This design was run with a modified .lib file in place of the original IHP SG13G2 PDK's. Gate delays, capacitances and power were changed (see the excerpt below), so these are not the results of the original IHP SG13G2. The PDK's .lef, .gds and wire RC files are unchanged.

==> src/rtl/seat_pkg.sv <==
// Shared types and constants for the seat reservation controller.
package seat_pkg;

  typedef logic [10:0] minutes_t;

  localparam minutes_t    MINUTES_PER_DAY_M1 = 11'd1439;
  localparam int unsigned MIN_PER_HOUR       = 60;

  typedef enum logic [1:0] {
    OpReserve = 2'b00,
    OpRelease = 2'b01,
    OpExtend  = 2'b10,
    OpIllegal = 2'b11
  } seat_op_e;

  typedef enum logic [1:0] {
    StatOk       = 2'b00,
    StatBusy     = 2'b01,
    StatNotOwner = 2'b10,
    StatBad      = 2'b11
  } seat_status_e;

  typedef enum logic [1:0] {
    StIdle,
    StExec,
    StClear,
    StScan
  } seat_state_e;

  // Adds a duration to a minute value, pinning the result at the last minute of the day.
  function automatic minutes_t sat_add(minutes_t base, logic [7:0] dur);
    logic [11:0] sum;
    sum = {1'b0, base} + {4'b0000, dur};
    return (sum > {1'b0, MINUTES_PER_DAY_M1}) ? MINUTES_PER_DAY_M1 : sum[10:0];
  endfunction

endpackage

==> src/rtl/tod_to_minutes.sv <==
// Converts a {hour, min} time-of-day word into minutes since midnight.
// Out-of-range hour or minute fields map to the last minute of the day.
module tod_to_minutes
  import seat_pkg::*;
(
  input  logic [10:0] tod,
  output minutes_t    minutes
);

  logic [4:0] hour;
  logic [5:0] mins;

  assign hour = tod[10:6];
  assign mins = tod[5:0];

  always_comb begin
    if (hour > 5'd23 || mins > 6'd59) begin
      minutes = MINUTES_PER_DAY_M1;
    end else begin
      minutes = minutes_t'(hour) * minutes_t'(MIN_PER_HOUR) + minutes_t'(mins);
    end
  end

endmodule

==> src/rtl/seat_reservation_ctrl.sv <==
// Seat reservation controller: reserve/release/extend, per-minute expiry scan, daily clear.
// Define SEAT_EXTEND_EN to enable the extend operation; otherwise extend answers BAD.
module seat_reservation_ctrl
  import seat_pkg::*;
#(
  parameter int unsigned NUM_SEATS = 32,
  parameter int unsigned USER_W    = 8,
  localparam int unsigned SEAT_W   = $clog2(NUM_SEATS)
) (
  input  logic                 clk,
  input  logic                 rst_n,
  input  logic                 rst_timer,
  input  logic [10:0]          time_in,
  input  logic                 req_valid,
  output logic                 req_ready,
  input  logic [1:0]           req_op,
  input  logic [SEAT_W-1:0]    req_seat,
  input  logic [USER_W-1:0]    req_user,
  input  logic [7:0]           req_dur,
  output logic                 rsp_valid,
  output logic [1:0]           rsp_status,
  output logic [NUM_SEATS-1:0] seat_occupied,
  output logic [SEAT_W:0]      free_count
);

  seat_state_e          state_q, state_d;
  logic [NUM_SEATS-1:0] occ_q;
  logic [USER_W-1:0]    owner_q [NUM_SEATS];
  minutes_t             end_q   [NUM_SEATS];
  logic                 rst_timer_q, tick_pend_q, rsp_valid_q;
  logic [5:0]           min_q;
  logic [SEAT_W-1:0]    scan_idx_q;
  minutes_t             scan_now_q, now, new_end;
  logic [SEAT_W:0]      free_cnt_q;
  seat_status_e         rsp_status_q, dec_status;
  logic clr_edge, tick, accept, scan_start, scan_last, scan_hit;
  logic seat_ok, sel_occ, sel_own, dec_set, dec_free, dec_ext;

  tod_to_minutes u_now (
    .tod     (time_in),
    .minutes (now)
  );

  assign clr_edge   = rst_timer & ~rst_timer_q;
  assign tick       = time_in[5:0] != min_q;
  assign scan_last  = scan_idx_q == SEAT_W'(NUM_SEATS - 1);
  assign scan_hit   = (state_q == StScan) && occ_q[scan_idx_q] &&
                      (end_q[scan_idx_q] <= scan_now_q);
  assign scan_start = (state_q == StIdle) && (state_d == StScan);
  assign accept     = req_valid & req_ready;

  always_ff @(posedge clk or negedge rst_n) begin
    if (!rst_n) state_q <= StIdle;
    else        state_q <= state_d;
  end

  always_comb begin
    state_d = state_q;
    if (clr_edge) begin
      state_d = StClear;
    end else begin
      unique case (state_q)
        StIdle: begin
          if (tick || tick_pend_q) state_d = StScan;
          else if (req_valid)      state_d = StExec;
        end
        StExec, StClear: state_d = StIdle;
        StScan:          if (scan_last) state_d = StIdle;
        default:         state_d = StIdle;
      endcase
    end
  end

  // Ready is withheld while a clear or scan is about to take the idle slot.
  always_comb begin
    req_ready = 1'b0;
    if (state_q == StIdle && !clr_edge && !tick && !tick_pend_q) req_ready = rst_n;
  end

  // The request is decoded and applied on the accepting edge; EXEC is the response cycle.
  always_comb begin
    seat_ok    = {1'b0, req_seat} < (SEAT_W + 1)'(NUM_SEATS);
    sel_occ    = seat_ok & occ_q[req_seat];
    sel_own    = owner_q[req_seat] == req_user;
    dec_status = StatBad;
    dec_set    = 1'b0;
    dec_free   = 1'b0;
    dec_ext    = 1'b0;
    new_end    = sat_add(now, req_dur);
    if (seat_ok) begin
      unique case (seat_op_e'(req_op))
        OpReserve: begin
          if (req_dur != 8'd0) begin
            if (sel_occ) begin
              dec_status = StatBusy;
            end else begin
              dec_status = StatOk;
              dec_set    = 1'b1;
            end
          end
        end
        OpRelease: begin
          if (sel_occ) begin
            dec_status = sel_own ? StatOk : StatNotOwner;
            dec_free   = sel_own;
          end
        end
`ifdef SEAT_EXTEND_EN
        OpExtend: begin
          if (req_dur != 8'd0 && sel_occ) begin
            dec_status = sel_own ? StatOk : StatNotOwner;
            dec_ext    = sel_own;
            new_end    = sat_add(end_q[req_seat], req_dur);
          end
        end
`endif
        default: ;
      endcase
    end
  end

  always_ff @(posedge clk or negedge rst_n) begin
    if (!rst_n) begin
      occ_q <= '0;
      for (int i = 0; i < NUM_SEATS; i++) begin
        owner_q[i] <= '0;
        end_q[i]   <= '0;
      end
    end else if (state_q == StClear) begin
      occ_q <= '0;
    end else if (accept) begin
      if (dec_set) begin
        occ_q[req_seat]   <= 1'b1;
        owner_q[req_seat] <= req_user;
      end
      if (dec_free)          occ_q[req_seat] <= 1'b0;
      if (dec_set | dec_ext) end_q[req_seat] <= new_end;
    end else if (scan_hit) begin
      occ_q[scan_idx_q] <= 1'b0;
    end
  end

  always_ff @(posedge clk or negedge rst_n) begin
    if (!rst_n) begin
      rst_timer_q  <= 1'b0;
      min_q        <= '0;
      tick_pend_q  <= 1'b0;
      scan_idx_q   <= '0;
      scan_now_q   <= '0;
      free_cnt_q   <= (SEAT_W + 1)'(NUM_SEATS);
      rsp_valid_q  <= 1'b0;
      rsp_status_q <= StatOk;
    end else begin
      rst_timer_q <= rst_timer;
      min_q       <= time_in[5:0];
      rsp_valid_q <= accept;
      if (accept) rsp_status_q <= dec_status;

      if (clr_edge || scan_start) tick_pend_q <= 1'b0;
      else if (tick)              tick_pend_q <= 1'b1;

      if (scan_start) begin
        scan_idx_q <= '0;
        scan_now_q <= now;
      end else if (state_q == StScan) begin
        scan_idx_q <= scan_idx_q + SEAT_W'(1);
      end

      if (state_q == StClear)                 free_cnt_q <= (SEAT_W + 1)'(NUM_SEATS);
      else if (accept && dec_set)             free_cnt_q <= free_cnt_q - (SEAT_W + 1)'(1);
      else if ((accept && dec_free) || scan_hit) free_cnt_q <= free_cnt_q + (SEAT_W + 1)'(1);
    end
  end

  assign rsp_valid     = rsp_valid_q;
  assign rsp_status    = rsp_status_q;
  assign seat_occupied = occ_q;
  assign free_count    = free_cnt_q;

endmodule

==> config.mk <==
export PLATFORM = ihp-sg13g2
export DESIGN_NAME = seat_reservation_ctrl
export DESIGN_NICKNAME = d
export VERILOG_FILES = /design/src/rtl/seat_pkg.sv /design/src/rtl/tod_to_minutes.sv /design/src/rtl/seat_reservation_ctrl.sv
export SDC_FILE = /design/constraint.sdc
export NUM_CORES = 1
export LEC_CHECK = 0
export BUFFER_PORTS_ARGS = -buffer_cell sg13g2_buf_2
export CORE_ASPECT_RATIO = 1.5
export CORE_UTILIZATION = 43
export DETAILED_ROUTE_END_ITERATION = 8
export LIB_FILES = /design/modified/sg13g2_stdcell_typ_1p20V_25C.lib
export PLACE_DENSITY = 0.67
export SLEW_MARGIN = 15
export SYNTH_ARGS = -nofsm -noshare
export SYNTH_HDL_FRONTEND = slang
export SYNTH_SLANG_ARGS = --single-unit
==> constraint.sdc <==
create_clock -name clk -period 3.31 [get_ports clk]
set_clock_uncertainty 0.1 [all_clocks]
set_input_delay 0.1655 -clock clk [delete_from_list [all_inputs] [get_ports clk]]
set_output_delay 0.1655 -clock clk [all_outputs]
set_load 0.02 [all_outputs]
==> ihp-sg13g2_excerpts/config.mk <==
# From ihp-sg13g2/config.mk (excerpt)
# A value set with ?= is a default, which the design's own settings replace.
export DONT_USE_CELLS += \
sg13g2_lgcp_1 \
sg13g2_sighold \
sg13g2_slgcp_1 \
sg13g2_dfrbp_2
export MIN_ROUTING_LAYER    ?= Metal2
export MAX_ROUTING_LAYER    ?= Metal5
==> ihp-sg13g2_excerpts/tech.lef <==
# From ihp-sg13g2/lef/sg13g2_tech.lef (excerpt)
LAYER Metal2
  TYPE ROUTING ;
  DIRECTION VERTICAL ;
  PITCH 0.48 ;
  WIDTH 0.20 ;
END Metal2
LAYER Metal3
  TYPE ROUTING ;
  DIRECTION HORIZONTAL ;
  PITCH 0.42 ;
  WIDTH 0.20 ;
END Metal3
LAYER Metal4
  TYPE ROUTING ;
  DIRECTION VERTICAL ;
  PITCH 0.48 ;
  WIDTH 0.20 ;
END Metal4
LAYER Metal5
  TYPE ROUTING ;
  DIRECTION HORIZONTAL ;
  PITCH 0.42 ;
  WIDTH 0.20 ;
END Metal5
# From ihp-sg13g2/lef/sg13g2_stdcell.lef (excerpt)
SITE CoreSite
  CLASS CORE ;
  SIZE 0.48 BY 3.78 ;
END CoreSite
==> ihp-sg13g2_excerpts/setRC.tcl <==
# From ihp-sg13g2/setRC.tcl (excerpt)
# Resistance in kohm and capacitance in pF, per um of wire. Final timing uses extracted values instead.
set_layer_rc -layer Metal2 -resistance 2.53519E-03 -capacitance 1.69121E-04
set_layer_rc -layer Metal3 -resistance 1.54329E-03 -capacitance 1.82832E-04
set_layer_rc -layer Metal4 -resistance 6.31424E-04 -capacitance 1.66454E-04
set_layer_rc -layer Metal5 -resistance 6.84051E-04 -capacitance 8.57431E-05
set_wire_rc -signal -resistance 2.07259E-03 -capacitance 1.73072E-04
set_wire_rc -clock -resistance 2.48603E-03 -capacitance 1.44812E-04
==> ihp-sg13g2_excerpts/modified/cells.lib <==
/* modified .lib (not the original values) */
/* An excerpt, not the whole library; the values are the modified ones that the flow read. It holds,
   for a selection of cell families, the type with the most total area after synthesis of run 1.
   Some cells of the worst setup path after layout of run 1 are included. Delay tables are given for
   some arcs of that path, cut to the rows and columns near its slews and loads. Of an arc's
   conditions, only those that set its delay on the path are kept. The other tables are samples, cut
   to their first index points. Other cells, attributes and tables are omitted. */
/* /design/modified/sg13g2_stdcell_typ_1p20V_25C.lib (modified) */
library (sg13g2_stdcell_typ_1p20V_25C) {
  delay_model : table_lookup;
  capacitive_load_unit (1,pf);
  leakage_power_unit : "1pW";
  time_unit : "1ns";
  voltage_unit : "1V";
  input_threshold_pct_fall : 50;
  input_threshold_pct_rise : 50;
  nom_voltage : 1.2;
  output_threshold_pct_fall : 50;
  output_threshold_pct_rise : 50;
  slew_lower_threshold_pct_fall : 20;
  slew_lower_threshold_pct_rise : 20;
  slew_upper_threshold_pct_fall : 80;
  slew_upper_threshold_pct_rise : 80;
  power_lut_template (POWER_7x7ds1) {
    variable_1 : input_transition_time;
    variable_2 : total_output_net_capacitance;
  }
  lu_table_template (TIMING_DELAY_7x7ds1) {
    variable_1 : input_net_transition;
    variable_2 : total_output_net_capacitance;
  }
  power_lut_template (passive_POWER_7x1ds1) {
    variable_1 : input_transition_time;
  }
  cell (sg13g2_a21oi_1) {
    area : 9.072;
    cell_leakage_power : 89.2921;
    pin (Y) {
      direction : "output";
      function : "!((A1*A2)+B1)";
      timing () {
        related_pin : "B1";
        timing_sense : negative_unate;
        timing_type : combinational;
        when : "(A1 * !A2)";
        cell_rise (TIMING_DELAY_7x7ds1) {
          index_1 ("0.0186, 0.0966");
          index_2 ("0.001, 0.0234");
          values ( \
            "0.048677, 0.19567", \
            "0.0786216, 0.234431" \
          );
        }
      }
    }
    pin (A1) {
      direction : "input";
      capacitance : 0.00229058;
    }
    pin (A2) {
      direction : "input";
      capacitance : 0.00231761;
    }
    pin (B1) {
      direction : "input";
      capacitance : 0.0021875;
    }
  }
  cell (sg13g2_and2_1) {
    area : 9.072;
    cell_leakage_power : 56.4201;
    pin (X) {
      direction : "output";
      function : "(A*B)";
      timing () {
        related_pin : "B";
        timing_sense : positive_unate;
        timing_type : combinational;
        cell_fall (TIMING_DELAY_7x7ds1) {
          index_1 ("0.0966, 0.174, 0.3294");
          index_2 ("0.001, 0.0234, 0.039");
          values ( \
            "0.132418, 0.210823, 0.258691", \
            "0.164372, 0.244611, 0.292642", \
            "0.209728, 0.294697, 0.342723" \
          );
        }
      }
    }
    pin (A) {
      direction : "input";
      capacitance : 0.0019832;
    }
    pin (B) {
      direction : "input";
      capacitance : 0.00197817;
    }
  }
  cell (sg13g2_buf_1) {
    area : 7.2576;
    cell_leakage_power : 52.9522;
    pin (X) {
      direction : "output";
      function : "A";
    }
    pin (A) {
      direction : "input";
      capacitance : 0.00156174;
    }
  }
  cell (sg13g2_dfrbpq_1) {
    area : 48.9888;
    cell_leakage_power : 209.312;
    pin (Q) {
      direction : "output";
      function : "IQ";
      timing () {
        related_pin : "CLK";
        timing_sense : non_unate;
        timing_type : rising_edge;
        cell_rise (TIMING_DELAY_7x7ds1) {
          index_1 ("0.0186, 0.0966");
          index_2 ("0.001, 0.0234");
          values ( \
            "0.151623, 0.214909", \
            "0.188067, 0.251911" \
          );
        }
      }
    }
    pin (CLK) {
      direction : "input";
      capacitance : 0.00218805;
      internal_power () {
        rise_power (passive_POWER_7x1ds1) {
          index_1 ("0.0186, 0.0966, 0.174");
          values ( \
            "0.010384, 0.0100209, 0.0100457" \
          );
        }
      }
    }
    pin (D) {
      direction : "input";
      capacitance : 0.0011215;
    }
    pin (RESET_B) {
      direction : "input";
      capacitance : 0.00401846;
    }
    ff (IQ,IQN) {
      clear : "RESET_B'";
      clocked_on : "CLK";
      next_state : "D";
    }
  }
  cell (sg13g2_dlygate4sd3_1) {
    area : 16.3296;
    pin (X) {
      direction : "output";
      function : "A";
      timing () {
        related_pin : "A";
        timing_sense : positive_unate;
        timing_type : combinational;
        cell_fall (TIMING_DELAY_7x7ds1) {
          index_1 ("0.0186, 0.0966");
          index_2 ("0.001, 0.0234, 0.039");
          values ( \
            "0.466609, 0.568168, 0.619484", \
            "0.522698, 0.624225, 0.674869" \
          );
        }
      }
    }
    pin (A) {
      direction : "input";
      capacitance : 0.00103621;
    }
  }
  cell (sg13g2_inv_1) {
    area : 5.4432;
    cell_leakage_power : 30.2415;
    pin (Y) {
      direction : "output";
      function : "!(A)";
      timing () {
        related_pin : "A";
        timing_sense : negative_unate;
        timing_type : combinational;
        cell_rise (TIMING_DELAY_7x7ds1) {
          index_1 ("0.0186, 0.0966, 0.174");
          index_2 ("0.001, 0.0234");
          values ( \
            "0.0269398, 0.111215", \
            "0.0521818, 0.166866", \
            "0.0647917, 0.210949" \
          );
        }
      }
    }
    pin (A) {
      direction : "input";
      capacitance : 0.00212191;
    }
  }
  cell (sg13g2_mux2_1) {
    area : 18.144;
    cell_leakage_power : 93.6088;
    pin (X) {
      direction : "output";
      function : "(!S*A0)+(S*A1)";
      timing () {
        related_pin : "A0";
        timing_sense : positive_unate;
        timing_type : combinational;
        cell_rise (TIMING_DELAY_7x7ds1) {
          index_1 ("0.0186, 0.0966");
          index_2 ("0.001, 0.0234");
          values ( \
            "0.0575442, 0.108982", \
            "0.0834113, 0.135091" \
          );
        }
      }
      internal_power () {
        related_pin : "S";
        rise_power (POWER_7x7ds1) {
          index_1 ("0.0186, 0.0966, 0.174");
          index_2 ("0.001, 0.0234");
          values ( \
            "0.0087137, 0.00907908", \
            "0.00862601, 0.00897286", \
            "0.00859606, 0.00887494" \
          );
        }
      }
    }
    pin (A0) {
      direction : "input";
      capacitance : 0.00266933;
    }
    pin (A1) {
      direction : "input";
      capacitance : 0.00276923;
    }
    pin (S) {
      direction : "input";
      capacitance : 0.0048483;
    }
  }
  cell (sg13g2_nand2_1) {
    area : 7.2576;
    cell_leakage_power : 47.9349;
    pin (Y) {
      direction : "output";
      function : "!(A*B)";
      timing () {
        related_pin : "B";
        timing_sense : negative_unate;
        timing_type : combinational;
        cell_fall (TIMING_DELAY_7x7ds1) {
          index_1 ("0.3294, 0.6408");
          index_2 ("0.0648, 0.108, 0.18");
          values ( \
            "0.350552, 0.494939, 0.730595", \
            "0.442632, 0.60053, 0.844992" \
          );
        }
      }
    }
    pin (A) {
      direction : "input";
      capacitance : 0.00285707;
    }
    pin (B) {
      direction : "input";
      capacitance : 0.00294834;
    }
  }
  cell (sg13g2_nor2_1) {
    area : 7.2576;
    cell_leakage_power : 48.0956;
    pin (Y) {
      direction : "output";
      function : "!(A+B)";
      timing () {
        related_pin : "A";
        timing_sense : negative_unate;
        timing_type : combinational;
        cell_rise (TIMING_DELAY_7x7ds1) {
          index_1 ("0.3294, 0.6408, 1.263");
          index_2 ("0.001, 0.0234, 0.039");
          values ( \
            "0.11022, 0.326388, 0.440635", \
            "0.132412, 0.415038, 0.548253", \
            "0.162025, 0.541309, 0.710554" \
          );
        }
      }
    }
    pin (A) {
      direction : "input";
      capacitance : 0.00206766;
    }
    pin (B) {
      direction : "input";
      capacitance : 0.00198496;
    }
  }
  cell (sg13g2_o21ai_1) {
    area : 9.072;
    cell_leakage_power : 46.8568;
    pin (Y) {
      direction : "output";
      function : "!((A1+A2)*B1)";
      timing () {
        related_pin : "B1";
        timing_sense : negative_unate;
        timing_type : combinational;
        when : "(!A1 * A2)";
        cell_fall (TIMING_DELAY_7x7ds1) {
          index_1 ("0.0186, 0.0966");
          index_2 ("0.001, 0.0234");
          values ( \
            "0.0424402, 0.174335", \
            "0.071333, 0.229218" \
          );
        }
      }
      internal_power () {
        related_pin : "B1";
        rise_power (POWER_7x7ds1) {
          index_1 ("0.0186, 0.0966, 0.174");
          index_2 ("0.001, 0.0234, 0.039");
          values ( \
            "0.00122556, 0.00159721, 0.00159169", \
            "0.00111457, 0.0014264, 0.00145461", \
            "0.00122187, 0.00132172, 0.0014204" \
          );
        }
      }
    }
    pin (A1) {
      direction : "input";
      capacitance : 0.00229265;
    }
    pin (A2) {
      direction : "input";
      capacitance : 0.00227161;
    }
    pin (B1) {
      direction : "input";
      capacitance : 0.00218255;
    }
  }
  cell (sg13g2_or4_1) {
    area : 14.5152;
    cell_leakage_power : 52.1258;
    pin (X) {
      direction : "output";
      function : "(A+B+C+D)";
      timing () {
        related_pin : "A";
        timing_sense : positive_unate;
        timing_type : combinational;
        cell_rise (TIMING_DELAY_7x7ds1) {
          index_1 ("0.0186, 0.0966, 0.174");
          index_2 ("0.001, 0.0234, 0.039");
          values ( \
            "0.056742, 0.11524, 0.152356", \
            "0.0929292, 0.151299, 0.188427", \
            "0.117935, 0.177342, 0.214335" \
          );
        }
      }
    }
    pin (A) {
      direction : "input";
      capacitance : 0.00248434;
    }
    pin (B) {
      direction : "input";
      capacitance : 0.00239726;
    }
    pin (C) {
      direction : "input";
      capacitance : 0.00236581;
    }
    pin (D) {
      direction : "input";
      capacitance : 0.002287;
    }
  }
  cell (sg13g2_xnor2_1) {
    area : 14.5152;
    cell_leakage_power : 99.3312;
    pin (Y) {
      direction : "output";
      function : "!(A^B)";
    }
    pin (A) {
      direction : "input";
      capacitance : 0.0047223;
    }
    pin (B) {
      direction : "input";
      capacitance : 0.00427418;
    }
  }
  cell (sg13g2_xor2_1) {
    area : 14.5152;
    pin (X) {
      direction : "output";
      function : "(A^B)";
      timing () {
        related_pin : "B";
        timing_sense : positive_unate;
        timing_type : combinational;
        when : "!A";
        cell_fall (TIMING_DELAY_7x7ds1) {
          index_1 ("0.0186, 0.0966, 0.174");
          index_2 ("0.001, 0.0234");
          values ( \
            "0.0931092, 0.163157", \
            "0.129005, 0.200714", \
            "0.153448, 0.226962" \
          );
        }
      }
    }
    pin (A) {
      direction : "input";
      capacitance : 0.00482603;
    }
    pin (B) {
      direction : "input";
      capacitance : 0.00431391;
    }
  }
}
# results with the modified .lib
=== Cells and area after synthesis of run 1, for the excerpt's cell types ===
{| class="wikitable"
|+ Instances and area
! cell !! count !! area of all instances (µm²)
|-
| dfrbpq_1 || 675 || 33,067.4
|-
| mux2_1 || 397 || 7,203.2
|-
| o21ai_1 || 403 || 3,656.0
|-
| a21oi_1 || 278 || 2,522.0
|-
| buf_1 || 331 || 2,402.3
|-
| nand2_1 || 262 || 1,901.5
|-
| nor2_1 || 257 || 1,865.2
|-
| and2_1 || 163 || 1,478.7
|-
| xnor2_1 || 25 || 362.9
|-
| inv_1 || 58 || 315.7
|-
| xor2_1 || 20 || 290.3
|-
| or4_1 || 10 || 145.2
|-
| other types (25) || 931 || 12,878.0
|-
| all cells || 3,810 || 68,088.4
|}

=== Cell delays on the worst setup path of the routed design of run 1 ===
With extracted wires. A load is pins plus wire; the timer also models wire resistance, so a delay can differ from the table's value at that load.

* Path type: input-to-reg
* Input arrival: 0.1655 ns

{| class="wikitable"
|+ Arc by arc
! cell !! arc !! edge in and out !! input wire delay (ns) !! input transition (ns) !! fanout !! load capacitance (pF) !! cell delay (ns)
|-
| dlygate4sd3_1 || A -> X || fall -> fall || 0.0000 || 0.0001 || 1 || 0.0027 || 0.4610
|-
| buf_2 || A -> X || fall -> fall || 0.0000 || 0.0470 || 2 || 0.0107 || 0.1136
|-
| buf_2 || A -> X || fall -> fall || 0.0001 || 0.0385 || 6 || 0.0440 || 0.1662
|-
| xor2_1 || B -> X || fall -> fall || 0.0002 || 0.1038 || 1 || 0.0073 || 0.1515
|-
| nor4_1 || D -> Y || fall -> rise || 0.0001 || 0.0889 || 3 || 0.0123 || 0.2687
|-
| and4_1 || C -> X || rise -> rise || 0.0002 || 0.3020 || 2 || 0.0161 || 0.3704
|-
| nand4_1 || A -> Y || rise -> fall || 0.0005 || 0.1246 || 6 || 0.0362 || 0.3052
|-
| nor2_1 || A -> Y || fall -> rise || 0.0011 || 0.3318 || 2 || 0.0076 || 0.1746
|-
| buf_1 || A -> X || rise -> rise || 0.0000 || 0.1319 || 8 || 0.0672 || 0.3635
|-
| nand2_1 || B -> Y || rise -> fall || 0.0026 || 0.3611 || 6 || 0.0767 || 0.3971
|-
| buf_1 || A -> X || fall -> fall || 0.0007 || 0.3713 || 7 || 0.0426 || 0.3158
|-
| and2_1 || B -> X || fall -> fall || 0.0010 || 0.1807 || 1 || 0.0064 || 0.1855
|-
| a21oi_1 || B1 -> Y || fall -> rise || 0.0001 || 0.0464 || 1 || 0.0035 || 0.0762
|-
| o21ai_1 || B1 -> Y || rise -> fall || 0.0000 || 0.0675 || 1 || 0.0017 || 0.0653
|}

* Arrival: 3.5868 ns
* Required time: 3.5219 ns
* Path slack: -0.0649 ns

# results with the modified .lib
==> results.yml, run 1 <==
outcome:
  status: "finished, violations left"
  violations: "fanout limit, setup timing"
grt:
  grt_overflow: 0
  antenna_found_initial: 1
  grt_max_degree: 17
  grt_pass1_vias: 30800
  grt_usage_pct: 11.6
  grt_first_pass_wirelength_mm: 248
route:
  dr.pass1.iters: 5
  viasPerCell: 7.54
  wl_mm: 172
  drt-initial-drc-count: 2892
  dr_wl_metal3_mm: 67.0
  wl_per_cell_um: 40.4
  drc: 0
  metal4_length_mm: 18.9
  num_vias: 32100
  antenna_left: 0
  metal2Wirelength_mm: 85.7
yosys:
  ys_types: 37
  synth_nets: 3848
  synth_cells: 3810
  yosysWarnings: 1
  syn_area_per_cell_um2: 17.9
  seq_area_frac_synth_pct: 48.6
  syn_area_um2: 68100
  synth-seq-cells: 675
worst_setup_path:
  path_cells: "dlygate4sd3_1 -> buf_2 -> buf_2 -> xor2_1 -> nor4_1 -> and4_1 -> nand4_1 -> nor2_1 -> buf_1 -> nand2_1 -> buf_1 -> and2_1 -> a21oi_1 -> o21ai_1"
  cpMaxStageDelayCell: "dlygate4sd3_1"
  cp_top_family: "simple AND/OR/NAND/NOR gates"
  crit_end: "end_q[59]$_DFFE_PN0P_"
  worstSetupStartpoint: "time_in[5]"
  worst-setup-path-type: "input pin to flip-flop"
  reg2reg_depth: 16
  critPathCaptureType: "flip-flop"
  critical_path_buf_inv_count: 5
  reg2reg_from: "scan_idx_q[1]$_DFFE_PN0P_"
  worstPathArrival_ns: 3.59
  r2r_setup_slack_ns: 0.04
  reg2reg_to: "free_count[3]$_DFFE_PN0P_"
  critPathMaxFanout: 8
  cp.depth: 14
  critPathMaxStageDelay_ns: 0.46
  cp-start-kind: "input pin"
  required_ns: 3.52
timing:
  slew_violations: 0
  final_hold_viol_count: 0
  worst_pin_slew_ns: 0.773
  max_freq_mhz: 296
  fin_tns_setup_ns: -0.164
  setup-violations-final: 4
  rsz0062_at_grt: "true"
  drv_fanout: 1
  fin_ws_ns: -0.0649
  period_needed_ns: 3.37
  fin_crit_sh_pct: 102
  slew_headroom_pct: 69.2
placement:
  dp_cells: 4112
  gp_congestion: 0.615
  portBuffers: 79
  place_area_um2: 69600
  dp_hpwl_mm: 136
  place_ws_ns: -0.0245
final_layout:
  area_delta_synth_final_pct: 10.4
  nets: 4276
  stdcell_count: 4251
  finish.instance_area_um2: 75200
  drive_gt1_share_pct: 8.54
  postLayoutCoreUtil_pct: 47.9
clock_network:
  clock_path_buffers: 3
  cts_tree: "built"
  cts_sinks: 675
  cts_max_level: 4
  cts_buffers: 102
  cts_root_buffer: "buf_16"
  clk_pin_slew_worst_paths_ns: 0.03
  clk_latency_ns: 0.43
die:
  start_util_pct: 43.4
  die_h_um: 522
  ioPinCount: 80
  die_x_um: 360
  core-area_um2: 157000
  num_rows: 128
  n_tap_cell: 0
  die_area_um2: 188000
flow_run:
  drv_cap: 0
pwr:
  ir_drop_v: 0.00679
  p_per_area_nw_per_um2: 259
  leakagePower_nw: 3640
worst_hold_path:
  hp-class: "input pin to flip-flop"
cell usage after synthesis (all sizes together):
| master | n | area, um2 |
|---|---|---|
| a21o | 45 | 572 |
| a21oi | 279 | 2540 |
| a221oi | 13 | 189 |
| a22oi | 112 | 1220 |
| and2 | 163 | 1480 |
| and3 | 5 | 63.5 |
| and4 | 8 | 116 |
| buf | 497 | 4710 |
| dfrbpq | 675 | 33100 |
| inv | 60 | 330 |
| mux2 | 397 | 7200 |
| mux4 | 96 | 3660 |
| nand2 | 263 | 1910 |
| nand2b | 99 | 904 |
| nand3 | 172 | 1560 |
| nand3b | 8 | 102 |
| nand4 | 89 | 969 |
| nor2 | 257 | 1870 |
| nor2b | 15 | 136 |
| nor3 | 49 | 452 |
| nor4 | 30 | 381 |
| o21ai | 403 | 3660 |
| or2 | 10 | 90.7 |
| or3 | 10 | 127 |
| or4 | 10 | 145 |
| xnor2 | 25 | 363 |
| xor2 | 20 | 290 |
what timing repair did:
| item | CTS | global route |
|---|---|---|
| gates resized for setup | 0 | 30 |
| setup buffers | 0 | 4 |
| setup endpoints to repair | 0 | 243 |
| endpoints found under the hold margin | 38 | 1 |
| hold buffers | 17 | 1 |
per-layer routing:
layer   part of all wire, %  vias up  track usage (%)
Metal1                    -    14900                -
Metal2                   50    15400             29.6
Metal3                   39     1705             16.1
Metal4                   11       44             2.19
Metal5                 0.17        -                0
cells in the final DEF (no fill, tap or decap), types with 162 or more instances in the layout:
| cell | count |
|---|---|
| buf_2 | 225 |
| buf_1 | 573 |
| and2_1 | 162 |
| nor2_1 | 256 |
| mux2_1 | 397 |
| nand3_1 | 172 |
| o21ai_1 | 403 |
| nand2_1 | 260 |
| dfrbpq_1 | 675 |
| a21oi_1 | 278 |
cell type report:
cell class	instances	area (um2)
inverter	60	330
clock inverter	2	16.3
timing repair buffer	821	6570
fill	8847	81800
antenna	2	10.9
sequential	675	33100
multi-input combinational	2578	30000
clock buffer	113	5130
flip-flops by register name (all words and copies together) (netlist names):
register	flops
state_q	2
scan_now_q	11
end_q	352
free_count	6
seat_occupied	32
scan_idx_q	5
rsp_status	2
min_q	6
rsp_valid	1
tick_pend_q	1
rst_timer_q	1
owner_q	256
worst min path at each step:
stage	startpoint	slack (ns)	depth (start not counted)	endpoint
3_5_place_dp	end_q[119]$_DFFE_PN0P_	0.17	2	end_q[119]$_DFFE_PN0P_
5_1_grt	req_dur[4]	0.009	5	rsp_status[1]$_DFFE_PN0P_
6_report	req_user[0]	0.12	3	owner_q[192]$_DFFE_PN0P_
3_3_place_gp	end_q[130]$_DFFE_PN0P_	0.16	2	end_q[130]$_DFFE_PN0P_
2_1_floorplan	time_in[0]	0.1	0	min_q[0]$_DFF_PN0_
4_1_cts	time_in[10]	0.01	4	scan_now_q[2]$_DFFE_PN0P_
power breakdown:
group / switching [mW] / total, mW / internal, mW
Combinational: 1.82 / 2.94 / 1.11
Clock: 2.10 / 5.95 / 3.85
Sequential: 0.0920 / 10.6 / 10.5
Total: 4.01 / 19.5 / 15.4
cell families (layout without fill, tap and decap cells):
family / Yosys count / count (layout) / share of synthesized area (%)
mux: 493 / 493 / 16.0
simple gates: 1188 / 1188 / 15.1
compound gates: 852 / 852 / 12.0
flops: 675 / 675 / 48.6
xor+xnor: 45 / 45 / 0.959
other cells: 0 / 2 / 0
buf+inv: 557 / 996 / 7.40
per-stage QoR:
stage / hold WS (ns) / power, mW
after global routing: 0.00929 / 20.0
after floorplan: 0.0968 / 12.7
after detailed placement: 0.167 / 13.5
after CTS: 0.0138 / 19.3
after global placement: 0.162 / 13.5
final: 0.116 / 19.5
worst reg2reg max path: cells and delay by family, from the launching register on:
kind,cells,stage delay [ns]
buffers and inverters,6,1.29
AND/OR/NAND/NOR,6,0.83
AO/OA/AOI/OAI,3,0.47
flip-flops,1,0.28
multiplexers,1,0.20
Power figures use the tool's default switching activity.
==> inputs of run 2 (changes only) <==
Settings changed: BUFFER_PORTS_ARGS -buffer_cell sg13g2_buf_2 to -buffer_cell sg13g2_buf_4.
# results with the modified .lib
==> run 2 against run 1 <==
The run ends with fanout limit unresolved. Via count is 0.43% higher. Routed wire length is 1.3% higher. Final area rose by 1.5%. Combinational power up 1%. Sequential share of layout area is 0.65 points lower. Total power increased by 0.34%.
==> results.yml, run 2 (same netlist as run 1, synthesis figures left out) <==
grt:
  grt_max_degree: 17
  grt_first_pass_wirelength_mm: 249
  grt_pass1_vias: 30800
  grt_overflow: 0
  antenna_found_initial: 3
  grt_usage_pct: 11.7
route:
  viasPerCell: 7.45
  metal2Wirelength_mm: 86.0
  drc: 0
  routed.top_layer: "Metal5"
  num_vias: 32200
  wl_per_cell_um: 40.3
  dr.pass1.iters: 5
  metal4_length_mm: 18.7
  drt-initial-drc-count: 2456
  wl_mm: 174
  dr_wl_metal3_mm: 69.0
  antenna_left: 0
timing:
  final_hold_viol_count: 0
  hold_ws_ns: 0.103
  period_needed_ns: 3.25
  setup-violations-final: 0
  fin_crit_sh_pct: 98.3
  max_freq_mhz: 307
  fin_tns_setup_ns: 0
  slew_violations: 0
  slew_headroom_pct: 70.5
  worst_pin_slew_ns: 0.739
  drv_fanout: 1
placement:
  dp_hpwl_mm: 136
  portBuffers: 79
  gp_congestion: 0.622
  dp_cells: 4169
worst_setup_path:
  cp-start-kind: "input pin"
  crit_end: "end_q[210]$_DFFE_PN0P_"
  worstPathArrival_ns: 3.45
  worst-setup-path-type: "input pin to flip-flop"
  required_ns: 3.51
  reg2reg_depth: 16
  worstSetupStartpoint: "time_in[2]"
  critPathMaxFanout: 7
  reg2reg_from: "scan_idx_q[1]$_DFFE_PN0P_"
  reg2reg_to: "seat_occupied[9]$_DFFE_PN0P_"
  r2r_setup_slack_ns: 0.10
  critPathCaptureType: "flip-flop"
final_layout:
  mostFrequentLayoutCells: "dfrbpq_1 (675), buf_1 (609), o21ai_1 (403)"
  regMostFlops: "end_q"
  nets: 4350
  antenna_cells: 0
  regArea_um2: 33100
  multi_input_area_um2: 30100
  stdcell_count: 4322
  drive_gt1_share_pct: 9.23
  largest_reg_flops: 352
  mostFrequentLayoutCell: "dfrbpq_1"
  fillers: 8737
  area_delta_synth_final_pct: 12.0
die:
  die_area_um2: 188000
  die_x_um: 360
  num_rows: 128
  ioPinCount: 80
  die_h_um: 522
  core-area_um2: 157000
  start_util_pct: 43.4
  n_tap_cell: 0
pwr:
  p_per_area_nw_per_um2: 256
  p_int_mw: 15.5
  p_switching_mw: 4.01
  ir_drop_v: 0.0165
  seqPwrFrac_pct: 54.1
  leakagePower_nw: 3610
  clkPwrFrac_pct: 30.6
  switching_share_pct: 20.5
  comb_power_share_pct: 15.3
clock_network:
  cts_tree: "built"
  cts_buffers: 102
  clk_pin_slew_worst_paths_ns: 0.03
  clk_latency_ns: 0.43
  cts_sinks: 675
  clock_path_buffers: 3
  cts_root_buffer: "buf_16"
  cts_max_level: 4
outcome:
  status: "finished, violations left"
  violations: "fanout limit"
flow_run:
  drv_cap: 0
worst_hold_path:
  hp-class: "input pin to flip-flop"
  hold_start: "req_seat[2]"
## run 2: changes by cell type in the layout (fill, tap and decap cells not counted), moves of 3 or more
cell and delta:
buf_4 +77, nor2b_2 +3, nor2b_1 -3, buf_1 +36, dlygate4sd3_1 +7, buf_2 -47
## run 2: area by class of cell
cell class / instances / area share (%)
timing repair buffer: 895 / 10.0
clock buffer: 114 / 6.78
multi-input combinational: 2578 / 39.4
sequential: 675 / 43.3
inverter: 60 / 0.433
## run 2: through the flow
stage          power, mW  setup WS [ns]  instance area [um2]  utilization [%]
6_report            19.5         0.0568                76300             48.6
5_1_grt             20.0       -0.00740                76300             48.6
4_1_cts             19.4         0.0140                75900             48.4
3_5_place_dp        13.5        -0.0293                70500             44.9
3_3_place_gp        13.5       -0.00363                70500             44.9
2_1_floorplan       12.7          0.666                68100                -
## run 2: worst min path at each step
stage / endpoint / slack, ns / cells after the start
after detailed placement: end_q[295]$_DFFE_PN0P_ / 0.16 / 2
after CTS: rsp_status[1]$_DFFE_PN0P_ / 0.02 / 5
after floorplan: min_q[0]$_DFF_PN0_ / 0.1 / 0
final: end_q[268]$_DFFE_PN0P_ / 0.10 / 5
after global placement: end_q[240]$_DFFE_PN0P_ / 0.16 / 2
after global routing: rsp_status[0]$_DFFE_PN0P_ / 0.003 / 5
## run 2: routing by layer
layer / global-route usage (%) / vias to the layer above
Metal1: - / 15000
Metal2: 29.3 / 15400
Metal3: 16.4 / 1686
Metal4: 2.36 / 47
Metal5: 0.0220 / -
## run 2: worst max-delay path, cell delays in order
cell and delay, ns:
dlygate4sd3_1 0.45, buf_4 0.16, nand2b_2 0.10, a221oi_1 0.08, buf_2 0.16, nor4_2 0.28
nor4_2 0.14, or2_1 0.14, a221oi_1 0.26, or3_1 0.18, a221oi_1 0.14, nor4_2 0.17
buf_2 0.19, buf_2 0.19, buf_1 0.25, buf_1 0.25, o21ai_1 0.15
## run 2: power by group through the flow
| stage | sequential [mW] | clock [mW] | combinational, mW |
|---|---|---|---|
| CTS | 10.6 | 5.97 | 2.88 |
| finish | 10.6 | 5.97 | 2.98 |
| global route | 10.6 | 6.25 | 3.20 |
| detailed placement | 10.7 | 0 | 2.86 |
| floorplan | 10.6 | 0 | 2.06 |
| global placement | 10.7 | 0 | 2.85 |
## run 2: what timing repair did
action	in CTS	in global routing
resized for setup	2	31
setup buffers	0	15
hold endpoints to repair	48	5
hold buffers	18	7
setup endpoints to repair	12	188
pin swaps	0	8
==> inputs of run 3 (changes only) <==
Settings changed: SYNTH_HIERARCHICAL from default to 1.
# results with the modified .lib
==> run 3 against run 2 <==
Final cell count decreased by 10%. Sequential power hardly changed. The run ends with fanout limit, setup timing unresolved. Final area down 4.9%. Hold slack gained 0.039 ns. Highest routed layer unchanged.
==> results.yml, run 3 <==
grt:
  grt_usage_pct: 9.86
  grt_pass1_vias: 27600
  grt_overflow: 0
  antenna_found_initial: 0
  grt_first_pass_wirelength_mm: 216
  grt_max_degree: 17
route:
  viasPerCell: 7.28
  routed.top_layer: "Metal5"
  num_vias: 28300
  metal2Wirelength_mm: 79.8
  wl_per_cell_um: 38.1
  dr.pass1.iters: 5
  antenna_left: 0
  metal4_length_mm: 12.6
  wl_mm: 148
  dr_wl_metal3_mm: 55.3
  drc: 0
  drt-initial-drc-count: 1910
yosys:
  synth_common_cells: "dfrbpq_1 (675), mux2_1 (580), nor2_1 (333), nand3_1 (295), nand2_1 (256)"
  yosysWarnings: 4
  ys_types: 47
  synth_comb_area_leader: "multiplexers"
  netlist_top_cells_area: "dfrbpq_1 (48%), mux2_1 (15%), buf_8 (4.4%), a21oi_2 (3.9%), nand3_1 (3.8%)"
  syn_area_um2: 69500
  synth_cells: 3533
  yosysTopAreaCell: "dfrbpq_1"
  synth.top_cell.area_share_pct: 47.6
  yosys.area_share.simple_pct: 14.6
  seq_area_frac_synth_pct: 47.6
  muxShareOfSynthArea_pct: 16.1
  synth-seq-cells: 675
  synth_xor_area_share_pct: 0.877
  syn_area_per_cell_um2: 19.7
  synth_nets: 3571
  synth-compound-area-share_pct: 8.80
  yosysMostFrequentCell: "dfrbpq_1"
  ys.flop_type: "dfrbpq_1"
die:
  ioPinCount: 80
  die_h_um: 528
  core-area_um2: 160000
  start_util_pct: 43.5
  die_area_um2: 192000
  die_x_um: 363
  n_tap_cell: 0
  num_rows: 129
worst_hold_path:
  hold_end: "end_q[209]$_DFFE_PN0P_"
  hold_path_depth: 4
  hp-class: "input pin to flip-flop"
  hold_start: "req_dur[0]"
clock_network:
  clk_latency_ns: 0.43
  cts_root_buffer: "buf_16"
  clk_pin_slew_worst_paths_ns: 0.03
  cts_sinks: 675
  cts_buffers: 102
  cts_max_level: 4
  cts_tree: "built"
  clock_path_buffers: 3
worst_setup_path:
  critPathCaptureType: "flip-flop"
  worstPathArrival_ns: 3.52
  required_ns: 3.50
  worst-setup-path-type: "input pin to flip-flop"
  critPathMaxFanout: 8
  cp-start-kind: "input pin"
  r2r_setup_slack_ns: 0.22
  reg2reg_from: "scan_idx_q[0]$_DFFE_PN0P_"
  reg2reg_depth: 13
  reg2reg_to: "free_count[2]$_DFFE_PN0P_"
placement:
  dp_hpwl_mm: 115
  portBuffers: 79
  gp_congestion: 0.479
  place_ws_ns: 0.0171
pwr:
  ir_drop_v: 0.0102
  comb_power_share_pct: 12.8
  seqPwrFrac_pct: 56.1
  switching_share_pct: 19.0
  p_switching_mw: 3.62
  leakagePower_nw: 3880
  p_per_area_nw_per_um2: 263
  p_int_mw: 15.5
  clkPwrFrac_pct: 31.1
outcome:
  status: "finished, violations left"
  violations: "fanout limit, setup timing"
timing:
  setup-violations-final: 2
  drv_fanout: 1
  max_freq_mhz: 301
  worst_pin_slew_ns: 0.706
  fin_ws_ns: -0.0146
  slew_headroom_pct: 71.8
  rsz0062_at_grt: "true"
  slew_violations: 0
  fin_crit_sh_pct: 100
  final_hold_viol_count: 0
  period_needed_ns: 3.32
final_layout:
  antenna_cells: 0
  regMostFlops: "end_q"
  mostFrequentLayoutCell: "dfrbpq_1"
  largest_reg_flops: 352
  mostFrequentLayoutCells: "dfrbpq_1 (675), mux2_1 (579), buf_1 (475)"
  nets: 3907
  drive_gt1_share_pct: 14.8
  area_delta_synth_final_pct: 4.35
  postLayoutCoreUtil_pct: 45.4
flow_run:
  drv_cap: 0
run 3: changes by cell type after synthesis, moves of 44 or more:
cell,change
nand3_1,+123
a22oi_1,-99
o21ai_1,-216
buf_8,+103
buf_4,+63
and2_1,-121
a21oi_1,-152
a21oi_2,+188
nand2b_1,-80
buf_1,-215
nor2_1,+76
mux4_1,-80
mux2_1,+183
buf_16,+44
run 3: how the worst max path moves through the flow:
stage                     cells after the start                   endpoint                      start
after floorplan                              22     end_q[313]$_DFFE_PN0P_                 time_in[7]
after global placement                       16  free_count[2]$_DFFE_PN0P_                req_seat[0]
after detailed placement                     16  free_count[5]$_DFFE_PN1P_                req_seat[0]
after CTS                                    14  free_count[5]$_DFFE_PN1P_  scan_idx_q[2]$_DFFE_PN0P_
after global routing                         22     end_q[121]$_DFFE_PN0P_                 time_in[2]
final                                        22      end_q[11]$_DFFE_PN0P_                 time_in[2]
run 3: kinds of logic (layout without fill, tap and decap cells):
kind of cell              Yosys count  count (layout)
and+or+nand+nor                  1180            1180
xor gates and xnor gates           42              42
muxes                             598             598
buffers and inverters             493             839
DFF                               675             675
AOI/OAI and AO/OA                 545             545
run 3: repair_timing:
| item | CTS | global route |
|---|---|---|
| resized for setup | 0 | 28 |
| setup buffers | 0 | 15 |
| setup endpoints to repair | 0 | 205 |
| endpoints found under the hold margin | 66 | 2 |
| hold buffers | 16 | 1 |
run 3: stage by stage:
stage                     power, mW  setup TNS (ns)  cells  hold WS (ns)  area (um2)
after floorplan                13.0               0   3533        0.0968       69500
after global placement         13.2               0   3733         0.164       66900
after detailed placement       13.2               0   3733         0.170       66900
after CTS                      19.0               0   3863        0.0321       72300
after global routing           19.6           -4.36   3879        0.0730       72600
final                          19.1         -0.0150   3879         0.142       72600
run 3: final cells by class:
class | instances | area (um2)
fillers | 9206 | 87300
flip-flops and latches | 675 | 33100
repair buffers | 701 | 6110
inverters | 24 | 142
clock buffers | 114 | 5170
multi-input cells | 2365 | 28100
run 3: power by group through the flow:
stage / combinational (mW) / sequential [mW] / clock [mW]
after floorplan: 2.23 / 10.7 / 0
after global placement: 2.37 / 10.8 / 0
after detailed placement: 2.37 / 10.8 / 0
after CTS: 2.38 / 10.7 / 5.96
after global routing: 2.61 / 10.7 / 6.26
final: 2.44 / 10.7 / 5.94
run 3: per-layer routing:
layer / GRT usage [%] / vias up
Metal5: 0 / -
Metal2: 26.5 / 13600
Metal4: 1.21 / 10
Metal3: 13.1 / 1262
Metal1: - / 13400
run 3: critical path, cell delays in order:
cell	delay, ns
dlygate4sd3_1	0.47
buf_8	0.11
nand2b_2	0.09
o21ai_1	0.08
o21ai_1	0.25
buf_2	0.20
nand2_1	0.05
xnor2_1	0.12
nor2_2	0.07
and2_1	0.15
and2_1	0.16
o21ai_1	0.10
and4_2	0.19
nor4_2	0.21
a21oi_2	0.10
o21ai_1	0.13
and2_2	0.30
a21oi_2	0.13
buf_1	0.14
buf_8	0.11
buf_2	0.11
a21oi_1	0.08
